## src/rtl/smul_result_wb.sv

```systemverilog
// smul_result_wb: writeback stage behind the 16-lane FP16 scalar-vector multiplier.
// Buffers product vectors in a DEPTH-entry FIFO and drains each one to the vector
// register file write port as BEATS beats of WB_W bits, low lanes first.
// Optional build macro: SMUL_WB_INFCNT_EN adds inf_count (Inf/NaN lanes of the last
// completed vector).
// Ports:
//   clk, rst_n                     clock, async active-low reset
//   in_valid/in_ready/in_prod/in_ovf/in_dst
//                                  product vector handshake from the multiplier
//   wb_en/wb_addr/wb_beat/wb_data  write beat to the register file
//   wb_ack                         register file accepted the current beat
//   busy                           FIFO non-empty or write in progress
//   ovf_sticky/ovf_clr             sticky overflow status and its clear
//   inf_count                      (SMUL_WB_INFCNT_EN only) Inf/NaN lane count
module smul_result_wb #(
   parameter int unsigned DEPTH  = 2,
   parameter int unsigned WB_W   = 64,
   parameter int unsigned REG_AW = 3,
   localparam int unsigned BEATS = 256 / WB_W,
   localparam int unsigned BW    = (BEATS > 1) ? $clog2(BEATS) : 1
) (
   input  logic              clk,
   input  logic              rst_n,
   input  logic              in_valid,
   output logic              in_ready,
   input  logic [255:0]      in_prod,
   input  logic              in_ovf,
   input  logic [REG_AW-1:0] in_dst,
   output logic              wb_en,
   output logic [REG_AW-1:0] wb_addr,
   output logic [BW-1:0]     wb_beat,
   output logic [WB_W-1:0]   wb_data,
   input  logic              wb_ack,
   output logic              busy,
   output logic              ovf_sticky,
   input  logic              ovf_clr
`ifdef SMUL_WB_INFCNT_EN
  ,output logic [4:0]        inf_count
`endif
);

   localparam int unsigned PW = (DEPTH > 1) ? $clog2(DEPTH) : 1;
   localparam int unsigned CW = $clog2(DEPTH + 1);
   localparam logic [BW-1:0] LAST_BEAT = BW'(BEATS - 1);

   typedef enum logic {IDLE = 1'b0, WRITE = 1'b1} state_t;

   state_t            state, state_nxt;
   logic [BW-1:0]     beat, beat_nxt;
   logic [PW-1:0]     wr_ptr, rd_ptr, rd_ptr_nxt;
   logic [CW-1:0]     count, cnt_after_pop, count_nxt;
   logic              push, pop, bypass;
   logic [255:0]      head_prod_nxt;
   logic [REG_AW-1:0] head_dst_nxt;
   logic [WB_W-1:0]   wb_data_nxt;

   // Overflow is folded into ovf_sticky at push time, so only data and dst are stored.
   logic [255:0]      prod_mem [DEPTH];
   logic [REG_AW-1:0] dst_mem  [DEPTH];

   assign push    = in_valid & in_ready;
   assign wb_beat = beat;

   // FIFO storage
   always_ff @(posedge clk) begin
      if (push) begin
         prod_mem[wr_ptr] <= in_prod;
         dst_mem[wr_ptr]  <= in_dst;
      end
   end

   // Next state, FIFO bookkeeping and next head selection
   always_comb begin
      state_nxt = state;
      beat_nxt  = beat;
      pop       = 1'b0;
      unique case (state)
         IDLE: begin
            if (count != '0) begin
               state_nxt = WRITE;
               beat_nxt  = '0;
            end
         end
         WRITE: begin
            if (wb_ack) begin
               if (beat == LAST_BEAT) begin
                  pop      = 1'b1;
                  beat_nxt = '0;
               end else begin
                  beat_nxt = beat + BW'(1);
               end
            end
         end
      endcase
      cnt_after_pop = count - CW'(pop);
      count_nxt     = cnt_after_pop + CW'(push);
      if (pop && (count_nxt == '0)) state_nxt = IDLE;
      rd_ptr_nxt = rd_ptr + PW'(pop);
      // A vector pushed into an otherwise empty FIFO is not in storage yet; take it from the input.
      bypass        = push && (cnt_after_pop == '0);
      head_prod_nxt = bypass ? in_prod : prod_mem[rd_ptr_nxt];
      head_dst_nxt  = bypass ? in_dst  : dst_mem[rd_ptr_nxt];
      wb_data_nxt   = head_prod_nxt[int'(beat_nxt) * WB_W +: WB_W];
   end

   // State, pointers and registered outputs
   always_ff @(posedge clk or negedge rst_n) begin
      if (!rst_n) begin
         state      <= IDLE;
         beat       <= '0;
         wr_ptr     <= '0;
         rd_ptr     <= '0;
         count      <= '0;
         in_ready   <= 1'b1;
         wb_en      <= 1'b0;
         wb_addr    <= '0;
         wb_data    <= '0;
         busy       <= 1'b0;
         ovf_sticky <= 1'b0;
      end else begin
         state    <= state_nxt;
         beat     <= beat_nxt;
         rd_ptr   <= rd_ptr_nxt;
         count    <= count_nxt;
         if (push) wr_ptr <= wr_ptr + PW'(1);
         in_ready <= (count_nxt < CW'(DEPTH));
         wb_en    <= (state_nxt == WRITE);
         if (state_nxt == WRITE) begin
            wb_addr <= head_dst_nxt;
            wb_data <= wb_data_nxt;
         end else begin
            wb_addr <= '0;
            wb_data <= '0;
         end
         busy <= (count_nxt != '0) || (state_nxt == WRITE);
         // Set has priority over clear.
         if (push && in_ovf) ovf_sticky <= 1'b1;
         else if (ovf_clr)   ovf_sticky <= 1'b0;
      end
   end

`ifdef SMUL_WB_INFCNT_EN
   logic [4:0] inf_nxt;

   // Count head lanes whose exponent field is all ones (Inf or NaN)
   always_comb begin
      inf_nxt = '0;
      for (int i = 0; i < 16; i++) begin
         inf_nxt = inf_nxt + 5'(prod_mem[rd_ptr][16*i+10 +: 5] == 5'h1F);
      end
   end

   // Loaded when the head vector completes
   always_ff @(posedge clk or negedge rst_n) begin
      if (!rst_n)   inf_count <= '0;
      else if (pop) inf_count <= inf_nxt;
   end
`endif

endmodule

```

## config.mk

```make
export PLATFORM = asap7
export DESIGN_NAME = smul_result_wb
export DESIGN_NICKNAME = d
export VERILOG_FILES = /design/src/rtl/smul_result_wb.sv
export SDC_FILE = /design/constraint.sdc
export NUM_CORES = 1
export LEC_CHECK = 0
export BUFFER_PORTS_ARGS = -buffer_cell BUFx3_ASAP7_75t_R
export CAP_MARGIN = 20
export CORE_MARGIN = 1
export CORE_UTILIZATION = 48
export CORNER = WC
export DETAILED_ROUTE_END_ITERATION = 10
export PLACE_DENSITY = 0.72
export SLEW_MARGIN = 20
export SYNTH_ARGS = -nofsm -noshare
export SYNTH_HDL_FRONTEND = slang
export SYNTH_SLANG_ARGS = --single-unit
```

## constraint.sdc

```tcl
# times in ps, capacitances in fF
create_clock -name clk -period 590 [get_ports clk]
set_input_delay 88.5 -clock clk [delete_from_list [all_inputs] [get_ports clk]]
set_output_delay 88.5 -clock clk [all_outputs]
set_load 1 [all_outputs]
```

=== Word-level counts from Yosys, hierarchy flattened ===
Memory sizes are Yosys's and may differ from the RTL's.
Index checks and enable logic that the tools add are counted.

* Add/subtract/negate cells: 5
* $lt $le $gt $ge: 1
* Eq/ne operators: 1
* Shifts and indexed selects: 1
* Mux-type cells: 18
* Bitwise operators: 2
* Reduce and logical (&&, ||, !) cells: 9

{| class="wikitable"
|+ Operators with widths
! kind !! count
|-
| 256-bit 2-to-1 mux || 1
|-
| 256-bit by 9-bit indexed part select with 64-bit output || 1
|-
| 64-bit 2-to-1 mux || 1
|-
| 1-bit 2-to-1 mux || 10
|-
| 2-bit 2-to-1 mux || 3
|-
| 3-bit 2-to-1 mux || 2
|-
| 2-bit nonzero test || 3
|-
| 2-bit zero test || 2
|-
| 2-bit case mux with 2 select lines || 1
|-
| 1-bit logical AND || 3
|-
| 2-bit by 1-bit adder with 2-bit output || 1
|-
| 2-bit by 1-bit adder with 2-bit output, second input constant || 1
|-
| 2-bit == test, second input constant || 1
|-
| 2-bit < comparator, second input constant || 1
|-
| 2-bit by 1-bit subtractor with 2-bit output || 1
|-
| 1-bit adder || 1
|-
| 1-bit adder, second input constant || 1
|-
| 1-bit bitwise AND || 1
|-
| 1-bit logical OR || 1
|-
| 1-bit inverter || 1
|}

* Bits in registers: 77
* Bits in writable memories: 518
* Input bits: 265
* Output and inout port bits: 73
* Logic and storage cells: 49
* Memories: 2

{| class="wikitable"
|+ Memory list
! memory !! words !! bits a word !! rd ports !! clocked after Yosys merged registers in !! wr ports !! line !! source
|-
| prod_mem || 2 || 256 || 1 || 0 || 1 || 58 || <nowiki>logic [255:0] prod_mem [DEPTH];</nowiki>
|-
| dst_mem || 2 || 3 || 1 || 0 || 1 || 59 || <nowiki>logic [REG_AW-1:0] dst_mem [DEPTH];</nowiki>
|}

=== Logic depth before layout (Yosys ltp) ===
Gate-level depths: netlist of the first run.

* Word-level depth: 10
* Depth in mapped cells: 11
* Depth with buffers taken out: 8

=== Worst setup path before layout of the first run ===
No wires, ideal clock.

* Path kind: register to register
* From: register beat[1] (netlist: wb_beat[1])
* To: register wb_data[27]
* Library setup time: 39.3 ps
* Arrival: 471.6 ps
* Required time: 550.7 ps
* Setup slack: 79.1 ps
* Stages on the path, launching flop included: 9
* Path buffers: 2
* Period minus slack after synthesis: 510.9 ps
* Cells stage by stage: DFFASRHQNx1 -> OR2x2 -> OR4x1 -> AOI21x1 -> BUFx3 -> BUFx3 -> NAND2x1 -> OA211x2 -> OAI22x1

* Word-level cells in the longest chain between the ends: 10
* Elaborated cells on any way between the ends: 21
* Classes of those cells: add/sub: 4; eq/ne: 1; shift: 1; mux: 10; reduce/logical: 4; memory: 1

{| class="wikitable"
|+ Ends and longest elaborated chain
! element !! line !! source
|-
| start: declaration || 49 || <nowiki>logic [BW-1:0] beat, beat_nxt;</nowiki>
|-
| start signal: assignment || 122 || <nowiki>beat <= beat_nxt;</nowiki>
|-
| 2-bit == test || 86 || <nowiki>if (beat == LAST_BEAT) begin</nowiki>
|-
| 1-bit 2-to-1 mux || 86 ||
|-
| 1-bit 2-to-1 mux || 85 || <nowiki>if (wb_ack) begin</nowiki>
|-
| 1-bit 2-to-1 mux || 77 || <nowiki>unique case (state)</nowiki>
|-
| 2-bit by 1-bit subtractor with 2-bit output || 95 || <nowiki>cnt_after_pop = count - CW'(pop);</nowiki>
|-
| 2-bit zero test or 2-bit by 1-bit adder with 2-bit output (tied branches) || 100, 96 ||
|-
| 1-bit logical AND or 2-bit zero test (tied branches) || 100, 97 ||
|-
| 256-bit 2-to-1 mux or 1-bit logical AND (tied branches) || 101, 97 ||
|-
| 256-bit by 9-bit indexed part select with 64-bit output or 1-bit 2-to-1 mux (tied branches) || 103, 97 ||
|-
| 64-bit 2-to-1 mux (*) || 128 || <nowiki>if (state_nxt == WRITE) begin</nowiki>
|-
| end signal: assignment || 130 || <nowiki>wb_data <= wb_data_nxt;</nowiki>
|-
| end: declaration || 32 || <nowiki>output logic [WB_W-1:0] wb_data,</nowiki>
|}

Every way passes the cells marked *; elsewhere a longest branch is shown, timed or not.
A chain may end at the register's enable or synchronous reset.

=== Worst setup path in the final report of the first run ===
* From: register state
* To: register wb_data[19]

* Word-level cells in the longest chain between the ends: 7
* Elaborated cells on any way between the ends: 16
* Classes of those cells: add/sub: 3; shift: 1; mux: 6; bitwise: 1; reduce/logical: 4; memory: 1

{| class="wikitable"
|+ Ends and longest elaborated chain
! element !! line !! source
|-
| start: declaration || 48 || <nowiki>state_t state, state_nxt;</nowiki>
|-
| start signal: assignment || 121 || <nowiki>state <= state_nxt;</nowiki>
|-
| 1-bit 2-to-1 mux || 77 ||
|-
| 2-bit by 1-bit subtractor with 2-bit output || 95 ||
|-
| 2-bit zero test or 2-bit by 1-bit adder with 2-bit output (tied branches) || 100, 96 ||
|-
| 1-bit logical AND or 2-bit zero test (tied branches) || 100, 97 ||
|-
| 256-bit 2-to-1 mux or 1-bit logical AND (tied branches) || 101, 97 ||
|-
| 256-bit by 9-bit indexed part select with 64-bit output or 1-bit 2-to-1 mux (tied branches) || 103, 97 ||
|-
| 64-bit 2-to-1 mux (*) || 128 ||
|}

Marks and branches as above.

==> impl_metrics.csv, run 1 <==
group,metric,value,unit
run_status,status,"finished clean",
power_and_ir_drop,power_frac_clock,12.3,%
detailed_routing,vias,31760,
yosys,yosys_warnings,1,
critical_path,cp_data_required_time,681,ps
global_route,use_m3,24.1,%
detailed_routing,wl_m2,4060,um
yosys,synth_seq_cells,595,
critical_path,slowest_delay,104,ps
detailed_routing,wl_per_cell,2.55,um
floorplanning,core_area,871,um2
yosys,synthSimpleGateAreaFrac,20.7,%
sta,slew_headroom,29.2,%
sta,slew_violations,0,
yosys,synth_comb_area_leader,"compound AO/OA/AOI/OAI gates",
global_route,grt.total_usage,12.1,%
detailed_routing,wl_m4,1100,um
detailed_routing,drtPass1Iterations,4,
global_route,grtUsagem4,2.36,%
clock_tree,cts_tree,"built",
placement,gp_congestion,0.558,
placement,place_area,453,um2
critical_path,r2r-start,"state$_DFF_PN0_",
clock_tree,post_cts_resized,0,
clock_tree,root_buffer,"BUFx8",
yosys,synth.avg_cell_area,0.131,um2
critical_path,critPathSlowestCell,"DFFASRHQNx1",
global_route,grt_pass1_vias,28513,
power_and_ir_drop,p_leak,5400,nW
critical_path,cp_cell_sequence,"BUFx2 > AND2x2 > AND3x1 > AOI21x1 > INVx6 > BUFx6f > OR3x1 > OA211x2 > OAI22x1",
yosys,synth.area.top_cells,"DFFHQNx1 36%, AO21x1 16%, NOR2x1 11%",
finish,fin_nets,4017,
sta,grt_setup_unrepaired,"yes",
finish,fin_area,489,um2
hold_path,min_path_type,"in2reg",
run,cap_viol_max_count,0,
critical_path,crit_path_end_kind,"flip-flop",
placement,dpl.hpwl,6650,um
global_route,grt-ovfl-total,0,
finish,multi_input_area,215,um2
global_route,grt_pass1_wl,15800,um
detailed_routing,wl_m3,4880,um
sta,min_period,579,ps
sta,fmax,1730,MHz
yosys,synth_seq_area_share,42.7,%
floorplanning,die_height,31.7,um
power_and_ir_drop,powerDensity,12900,nW/um2
finish,seqCellArea,180,um2
sta,worst_clock_skew,16.8,ps
detailed_routing,drt_iter0_markers,844,
clock_tree,clk_latency,137,ps
finish,areaGrowthSynthToFinish,15.9,%
detailed_routing,ant_nets,0,
floorplanning,ios,338,
global_route,globalRoute.busiestLayer,"M2",
power_and_ir_drop,ir_worst_vdd,5.51,mV
floorplanning,initial_core_util,48.5,%
critical_path,ff2ff_path_depth,9,
finish,n_fill_cell,4468,
yosys,synth_cell_type_count,30,
clock_tree,clock_sinks,595,
finish,antenna_cells,0,
clock_tree,clkTransAtPathRegs,24,ps
yosys,netlist_area,422,um2
yosys,synth_compound_area_share,30.1,%
critical_path,critPathLaunch,"state$_DFF_PN0_",
critical_path,r2r_setup_slack,11,ps
power_and_ir_drop,power_frac_seq,34.2,%
power_and_ir_drop,p_comb_share,53.4,%
critical_path,arrival,671,ps
sta,hold_violations,0,
sta,timing.final.crit_share,98.2,%
clock_tree,cts-htree-levels,2,
yosys,postSynthCellCount,3232,
sta,tns,0,ps
floorplanning,dieArea,1000,um2
power_and_ir_drop,p_sw,2.25,mW
finish,final_core_util,56.2,%
yosys,synthAdderAreaFrac,0,%
sta,setup_viol,0,
critical_path,timing.critical_path.to,"wb_data[19]$_DFF_PN0_",
critical_path,setup.worst_path.start_class,"flip-flop",
detailed_routing,wirelength,10300,um
sta,worst_slew_pin_slew,226,ps
power_and_ir_drop,p_sw_share,35.6,%
yosys,synth_top_area_cell,"DFFHQNx1",
detailed_routing,drc_errors,0,
clock_tree,cts_buffer_depth,3,
critical_path,path_max_fanout,39,
floorplanning,num_rows,109,
power_and_ir_drop,p_int,4.06,mW
critical_path,path_class,"reg2reg",
detailed_routing,vias_per_cell,7.84,
floorplanning,die_w,31.7,um
placement,portBuffers,337,
yosys,synth-xor-area-share,0.152,%
critical_path,rr_endpoint,"wb_data[19]$_DFF_PN0_",
global_route,grt_max_degree,92,
global_route,grt_use_m2,30.3,%
finish,drive_gt1_share,28.4,%
yosys,synth_top_area_share,35.8,%
clock_tree,cts-buffers-inserted,37,
[synthesized netlist by cell type, drive strengths merged]
cell and instances:
AND2 8, AND3 259, AND4 2, AO21 774
AO31 2, AO32 2, AOI21 2, AOI211 64
BUF 307, DFFASRHQN 77, DFFHQN 518, INV 86
NAND2 73, NOR2 516, OA21 72, OA211 131
OA31 2, OAI21 128, OAI22 65, OR2 67
OR3 70, OR4 2, TIEHI 1, XNOR2 4
[area by class of cell]
class / count / share of cell area [%]
flip-flops and latches: 595 / 36.8
clock buffers: 61 / 3.23
repair buffers: 712 / 12.7
inverters: 86 / 0.792
clock inverters: 6 / 0.155
well taps: 273 / 1.63
multi-input cells: 2243 / 44.0
tie cells: 77 / 0.688
[placed cells by master (no fill, tap or decap), drive strengths merged, types with 4 or more instances in the layout]
cell	instances
OR3	70
NOR2	516
AND2	8
OR2	67
OAI22	65
OA211	131
AOI211	64
OA21	72
OAI21	128
AND3	259
BUF	773
NAND2	73
TIEHI	77
AO21	774
XNOR2	4
INV	91
DFFHQN	518
DFFASRHQN	77
[metal layers]
layer | share of wire (%) | vias up
M7 | 0 | -
M6 | 0.029 | 0
M5 | 2.9 | 5
M4 | 11 | 285
M3 | 47 | 1993
M2 | 39 | 17339
M1 | - | 12138
[power by group through the flow]
stage	Combinational [mW]	Sequential (mW)	Clock [mW]
2_1_floorplan	2.89	2.15	0
3_3_place_gp	3.31	2.19	0
3_5_place_dp	3.33	2.19	0
4_1_cts	3.37	2.16	0.784
5_1_grt	3.54	2.19	0.814
6_report	3.38	2.16	0.780
[state kept, by name, indices dropped and copies added (netlist names), 2 cells and up]
register,flops
wb_addr,3
prod_mem,512
count,2
wb_beat,2
dst_mem,6
wb_data,64
[through the flow]
step | total power, mW | hold WS [ps] | setup WS, ps | std cells
6_report | 6.32 | 10.8 | 10.6 | 4053
5_1_grt | 6.54 | 0.536 | -6.27 | 4053
4_1_cts | 6.31 | 2.62 | 28.1 | 4050
3_5_place_dp | 5.52 | 96.6 | 36.7 | 3719
3_3_place_gp | 5.50 | 97.1 | 39.8 | 3719
2_1_floorplan | 5.04 | 45.7 | 79.1 | 3308
[critical path, delay by kind of cell, from the launching register on]
family	cells	cell delay, ps
flops	1	104
buf+inv	3	172
compound gates	3	129
simple gates	3	107
[worst min path at each step]
stage          slack [ps]  cells past startpoint                         end                       start
3_5_place_dp           97                      2  prod_mem[1][255]$_DFFE_PP_  prod_mem[1][255]$_DFFE_PP_
4_1_cts                 3                      3   prod_mem[0][45]$_DFFE_PP_                 in_prod[45]
3_3_place_gp           97                      2  prod_mem[1][255]$_DFFE_PP_  prod_mem[1][255]$_DFFE_PP_
6_report               11                      3  prod_mem[1][166]$_DFFE_PP_                in_prod[166]
5_1_grt               0.5                      3   prod_mem[1][45]$_DFFE_PP_                 in_prod[45]
2_1_floorplan          46                      0          in_ready$_DFF_PN1_                       rst_n
[logic make-up (layout without fill, tap and decap cells)]
group / count (synthesis) / count (layout)
compound gates: 1242 / 1242
xor+xnor: 4 / 4
buf+inv: 393 / 865
flops: 595 / 595
other cells: 1 / 77
simple gates: 997 / 997
[timing repair]
| item | CTS | global route |
|---|---|---|
| endpoints found under the hold margin | 552 | 0 |
| hold buffers | 264 | 0 |
| setup endpoints to repair | 0 | 15 |
| setup buffers | 0 | 2 |
(Power assumes the default switching activity.)
==> run 2: changes to the inputs <==
--- a/config.mk
+++ b/config.mk
@@ -8,10 +8,10 @@
 export BUFFER_PORTS_ARGS = -buffer_cell BUFx3_ASAP7_75t_R
 export CAP_MARGIN = 20
 export CORE_MARGIN = 1
-export CORE_UTILIZATION = 48
+export CORE_UTILIZATION = 28
 export CORNER = WC
 export DETAILED_ROUTE_END_ITERATION = 10
-export PLACE_DENSITY = 0.72
+export PLACE_DENSITY = 0.58
 export SLEW_MARGIN = 20
 export SYNTH_ARGS = -nofsm -noshare
 export SYNTH_HDL_FRONTEND = slang
==> impl_metrics.csv, run 2 (synthesis results as in run 1) <==
group,metric,value,unit
finish,final_core_util,34.3,%
clock_tree,cts-htree-levels,2,
global_route,grt-ovfl-total,0,
floorplanning,ios,338,
finish,layout_commonest_cell,"AO21x1",
sta,worst_clock_skew,16.8,ps
global_route,grt_max_degree,70,
critical_path,critPathSlowestCell,"DFFASRHQNx1",
sta,slew_headroom,27.1,%
finish,reg_top3,"prod_mem x512, wb_data x64, dst_mem x6",
critical_path,crit_path_end_kind,"flip-flop",
critical_path,arrival,673,ps
sta,grt_setup_unrepaired,"no",
detailed_routing,vias,32744,
floorplanning,dieArea,1670,um2
hold_path,min_path_type,"in2reg",
floorplanning,die_w,40.8,um
finish,seqCellArea,180,um2
critical_path,cp_data_required_time,690,ps
critical_path,r2r_setup_slack,17,ps
clock_tree,clock_sinks,595,
finish,n_fill_cell,7078,
finish,mostFrequentLayoutCells,"772 x AO21x1, 537 x BUFx2, 518 x DFFHQNx1",
clock_tree,postCtsSetupRepairBufs,0,
critical_path,setup.worst_path.start_class,"flip-flop",
clock_tree,clk_latency,143,ps
clock_tree,cts_buffer_depth,3,
finish,areaGrowthSynthToFinish,21.6,%
sta,tns,0,ps
detailed_routing,wl_per_cell,2.76,um
finish,drive_gt1_share,33.2,%
global_route,grt_pass1_wl,17900,um
floorplanning,num_rows,143,
critical_path,critPathLaunch,"wb_beat[0]$_DFF_PN0_",
placement,gp_congestion,0.557,
critical_path,path_max_fanout,32,
detailed_routing,wirelength,12200,um
power_and_ir_drop,ir_worst_vdd,3.49,mV
clock_tree,cts_tree,"built",
sta,min_period,573,ps
sta,worst_slew_pin_slew,233,ps
power_and_ir_drop,p_leak,5700,nW
finish,largest_register,"prod_mem",
finish,multi_input_area,215,um2
finish,fin_nets,4285,
detailed_routing,drt_iter0_markers,646,
floorplanning,core_area,1500,um2
clock_tree,clkTransAtPathRegs,23,ps
power_and_ir_drop,powerDensity,12600,nW/um2
sta,hold_violations,0,
placement,dpl.hpwl,7980,um
finish,antenna_cells,0,
detailed_routing,vias_per_cell,7.43,
global_route,grt_pass1_vias,29420,
run,cap_viol_max_count,0,
sta,setup_viol,0,
detailed_routing,drtPass1Iterations,4,
detailed_routing,drc_errors,0,
clock_tree,root_buffer,"BUFx8",
sta,slew_violations,0,
clock_tree,cts-buffers-inserted,39,
floorplanning,die_height,40.8,um
critical_path,crit_buf_inv,4,
sta,fmax,1750,MHz
critical_path,cp_cell_sequence,"INVx3 > AND3x1 > AOI21x1 > INVx6 > BUFx6f > BUFx2 > AO21x1 > OAI21x1 > OAI22x1",
detailed_routing,ant_nets,0,
hold_path,hp-start,"in_prod[160]",
floorplanning,initial_core_util,28.2,%
sta,timing.final.crit_share,97.1,%
critical_path,path_class,"reg2reg",
global_route,grt.total_usage,8.53,%
critical_path,r2r-start,"wb_beat[0]$_DFF_PN0_",
critical_path,cp_top_family,"buffers and inverters",
finish,largest_register_ffs,512,
run_status,status,"finished clean",
critical_path,slowest_delay,131,ps
placement,portBuffers,337,
-- run 2: cell types whose count changed in the layout (fill, tap and decap cells not counted), moves of 2 or more --
cell	delta
BUFx2	+245
INVx5	+2
BUFx10	-2
BUFx3	+8
BUFx6f	+5
BUFx4f	+5
BUFx5	+4
-- run 2: cell type report --
type | instances | area share [%]
clock buffers | 62 | 3.18
clock inverters | 10 | 0.332
inverters | 86 | 0.755
multi-input cells | 2243 | 41.9
flip-flops and latches | 595 | 35.1
well taps | 358 | 2.03
tie cells | 77 | 0.656
repair buffers | 978 | 16.0
-- run 2: report_power, final --
group | leakage [nW] | internal, mW | switching (mW)
clock network | 369 | 0.463 | 0.366
registers | 1760 | 1.85 | 0.309
logic | 3580 | 1.81 | 1.65
-- run 2: worst reg2reg max path: cells and delay by family, from the launching register on --
family | cells | stage delay [ps]
simple gates | 1 | 48
compound gates | 4 | 116
buf+inv | 4 | 240
flops | 1 | 131
-- run 2: routing by layer --
| layer | track usage (%) | wire length [um] | vias to the layer above |
|---|---|---|---|
| M3 | 16.4 | 5540 | 1678 |
| M1 | - | - | 12677 |
| M6 | 0 | 0 | 0 |
| M7 | 0 | 0 | - |
| M5 | 2.08 | 427 | 2 |
| M4 | 1.93 | 1010 | 292 |
| M2 | 21.3 | 5190 | 18095 |
-- run 2: worst paths after layout --
check,end,depth (start not counted)
min in group asynchronous,count[0]$_DFF_PN0_,3
worst max-delay path,wb_data[38]$_DFF_PN0_,9
worst min-delay path,prod_mem[0][160]$_DFFE_PP_,3
max in group asynchronous,wb_data[42]$_DFF_PN0_,4
worst min register to register,prod_mem[1][255]$_DFFE_PP_,2
worst max register to register,wb_data[38]$_DFF_PN0_,9
-- run 2: repair_timing --
item	4_1_cts	5_1_grt
endpoints found under the hold margin	606	18
resized for setup	0	0
hold buffers	493	16
-- run 2: through the flow --
stage	worst slack (ps)	hold slack (ps)	power [mW]	cell area, um2	cells
2_1_floorplan	79.1	45.7	5.04	426	3308
4_1_cts	27.3	0.0471	6.47	513	4393
3_3_place_gp	38.8	96.4	5.59	458	3826
3_5_place_dp	33.8	97.5	5.60	459	3828
6_report	17.2	11.7	6.45	514	4409
5_1_grt	1.59	0.0350	6.70	514	4409
==> run 3: changes to the inputs <==
--- a/config.mk
+++ b/config.mk
@@ -8,10 +8,10 @@
 export BUFFER_PORTS_ARGS = -buffer_cell BUFx3_ASAP7_75t_R
 export CAP_MARGIN = 20
 export CORE_MARGIN = 1
-export CORE_UTILIZATION = 28
+export CORE_UTILIZATION = 64
 export CORNER = WC
 export DETAILED_ROUTE_END_ITERATION = 10
-export PLACE_DENSITY = 0.58
+export PLACE_DENSITY = 0.95
 export SLEW_MARGIN = 20
 export SYNTH_ARGS = -nofsm -noshare
 export SYNTH_HDL_FRONTEND = slang
==> constraint.sdc (replaced) <==
# times in ps, capacitances in fF
create_clock -name clk -period 660 [get_ports clk]
set_input_delay 99 -clock clk [delete_from_list [all_inputs] [get_ports clk]]
set_output_delay 99 -clock clk [all_outputs]
set_load 1 [all_outputs]
==> impl_metrics.csv, run 3 (synthesis results as in run 1) <==
group,metric,value,unit
sta,slew_violations,0,
floorplanning,dieArea,767,um2
sta,worst_slew_pin_slew,270,ps
global_route,grt_pass1_vias,29531,
critical_path,critPathSlowestCell,"DFFASRHQNx1",
global_route,grt_pass1_wl,15800,um
clock_tree,postCtsSetupRepairBufs,0,
sta,setup_viol,0,
global_route,grt.total_usage,15.8,%
sta,timing.final.crit_share,91.3,%
global_route,grt-ovfl-total,0,
clock_tree,cts_hold_buffers,238,
power_and_ir_drop,power_frac_clock,11.8,%
detailed_routing,wl_per_cell,2.65,um
floorplanning,initial_core_util,64.9,%
sta,worst_clock_skew,13.9,ps
finish,seqCellArea,180,um2
placement,pre_cts_ws,56.5,ps
clock_tree,cts-htree-levels,2,
clock_tree,root_buffer,"BUFx8",
sta,hold_violations,0,
floorplanning,die_height,27.7,um
clock_tree,cts-buffers-inserted,34,
sta,tns,0,ps
power_and_ir_drop,powerDensity,11700,nW/um2
detailed_routing,drc_errors,0,
power_and_ir_drop,p_sw,2.05,mW
finish,fin_nets,3994,
run_status,status,"finished clean",
power_and_ir_drop,ir_worst_vdd,6.35,mV
detailed_routing,vias_per_cell,8.28,
finish,fin_area,485,um2
finish,mostFrequentLayoutCells,"772 x AO21x1, 518 x DFFHQNx1, 515 x NOR2x1",
power_and_ir_drop,p_int,3.60,mW
clock_tree,clkTransAtPathRegs,25,ps
power_and_ir_drop,power,5.66,mW
finish,areaGrowthSynthToFinish,14.9,%
finish,n_fill_cell,2595,
floorplanning,die_w,27.7,um
critical_path,cp_data_required_time,749,ps
critical_path,arrival,692,ps
critical_path,path_max_fanout,53,
critical_path,rr_endpoint,"wb_data[19]$_DFF_PN0_",
detailed_routing,drtPass1Iterations,4,
sta,min_period,603,ps
critical_path,slowest_delay,97,ps
power_and_ir_drop,p_leak,5340,nW
finish,largest_register_ffs,512,
clock_tree,clk_latency,133,ps
global_route,grt_max_degree,94,
finish,antenna_cells,0,
detailed_routing,wirelength,10600,um
critical_path,setup.worst_path.start_class,"flip-flop",
critical_path,crit_top_cell,"BUFx6f",
placement,place_inst,3658,
critical_path,r2r_setup_slack,57,ps
run,cap_viol_max_count,0,
placement,gp_congestion,0.570,
finish,largest_register,"prod_mem",
critical_path,ff2ff_path_depth,8,
detailed_routing,vias,33056,
sta,grt_setup_unrepaired,"no",
finish,final_core_util,74.6,%
hold_path,min_path_type,"in2async",
sta,fin_ws,57.4,ps
floorplanning,num_rows,94,
sta,slew_headroom,15.6,%
clock_tree,cts_buffer_depth,3,
critical_path,cp_cell_sequence,"OR2x2 > OR4x1 > BUFx6f > BUFx6f > AND3x1 > OR3x1 > OA211x2 > OAI22x1",
finish,layout_commonest_cell,"AO21x1",
placement,place_area,448,um2
clock_tree,clock_sinks,595,
placement,portBuffers,337,
detailed_routing,drt_iter0_markers,998,
sta,holdWs,14.5,ps
finish,multi_input_area,215,um2
finish,drive_gt1_share,27.9,%
placement,dpl.hpwl,6190,um
floorplanning,ios,338,
sta,fmax,1660,MHz
clock_tree,cts_tree,"built",
clock_tree,post_cts_resized,0,
critical_path,crit_path_end_kind,"flip-flop",
power_and_ir_drop,p_sw_share,36.3,%
critical_path,path_class,"reg2reg",
finish,instances_no_fill,3991,
critical_path,r2r-start,"wb_beat[1]$_DFF_PN0_",
floorplanning,core_area,651,um2
power_and_ir_drop,power_frac_seq,34.3,%
detailed_routing,ant_nets,0,
critical_path,critPathLaunch,"wb_beat[1]$_DFF_PN0_",
finish,reg_top3,"prod_mem x512, wb_data x64, dst_mem x6",
power_and_ir_drop,p_comb_share,53.9,%
==> run 3: changes by cell type in the layout (fill, tap and decap cells not counted), moves of 5 or more <==
cell	change
BUFx2	-247
BUFx5	-8
BUFx6f	-30
BUFx3	-11
BUFx4f	-5
==> run 3: worst max-delay path by stage <==
stage	slack, ps	endpoint	cells after the start
after floorplan	149	wb_data[10]$_DFF_PN0_	8
after global placement	62	wb_data[60]$_DFF_PN0_	9
after detailed placement	57	wb_data[39]$_DFF_PN0_	9
after CTS	67	wb_data[52]$_DFF_PN0_	9
after global routing	47	wb_data[60]$_DFF_PN0_	8
final	57	wb_data[19]$_DFF_PN0_	8
==> run 3: worst max-delay path, delay by kind of cell, from the launching register on <==
kind                   cells  cell delay, ps
buffers and inverters      2             137
AO/OA/AOI/OAI              2              81
flip-flops                 1              97
AND/OR/NAND/NOR            4             214
==> run 3: metal layers <==
layer / wire, um / track usage, % / vias to the layer above
M1: - / - / 12090
M2: 3260 / 36.6 / 17322
M3: 5330 / 33.4 / 3280
M4: 1650 / 3.59 / 362
M5: 342 / 3.24 / 2
M6: 2 / 0 / 0
M7: 0 / 0 / -
==> run 3: layout make-up <==
| class | instances | share of cell area, % |
|---|---|---|
| multi-input combinational | 2243 | 44.4 |
| tie | 77 | 0.694 |
| tap | 236 | 1.42 |
| clock inverter | 9 | 0.150 |
| clock buffer | 53 | 3.01 |
| sequential | 595 | 37.1 |
| timing repair buffer | 692 | 12.4 |
| inverter | 86 | 0.799 |
==> run 3: power by group through the flow <==
stage / clock, mW / sequential [mW] / combinational [mW]
3_5_place_dp: 0 / 1.96 / 2.94
3_3_place_gp: 0 / 1.95 / 2.90
6_report: 0.666 / 1.94 / 3.05
2_1_floorplan: 0 / 1.92 / 2.59
4_1_cts: 0.663 / 1.93 / 2.97
5_1_grt: 0.689 / 1.96 / 3.16
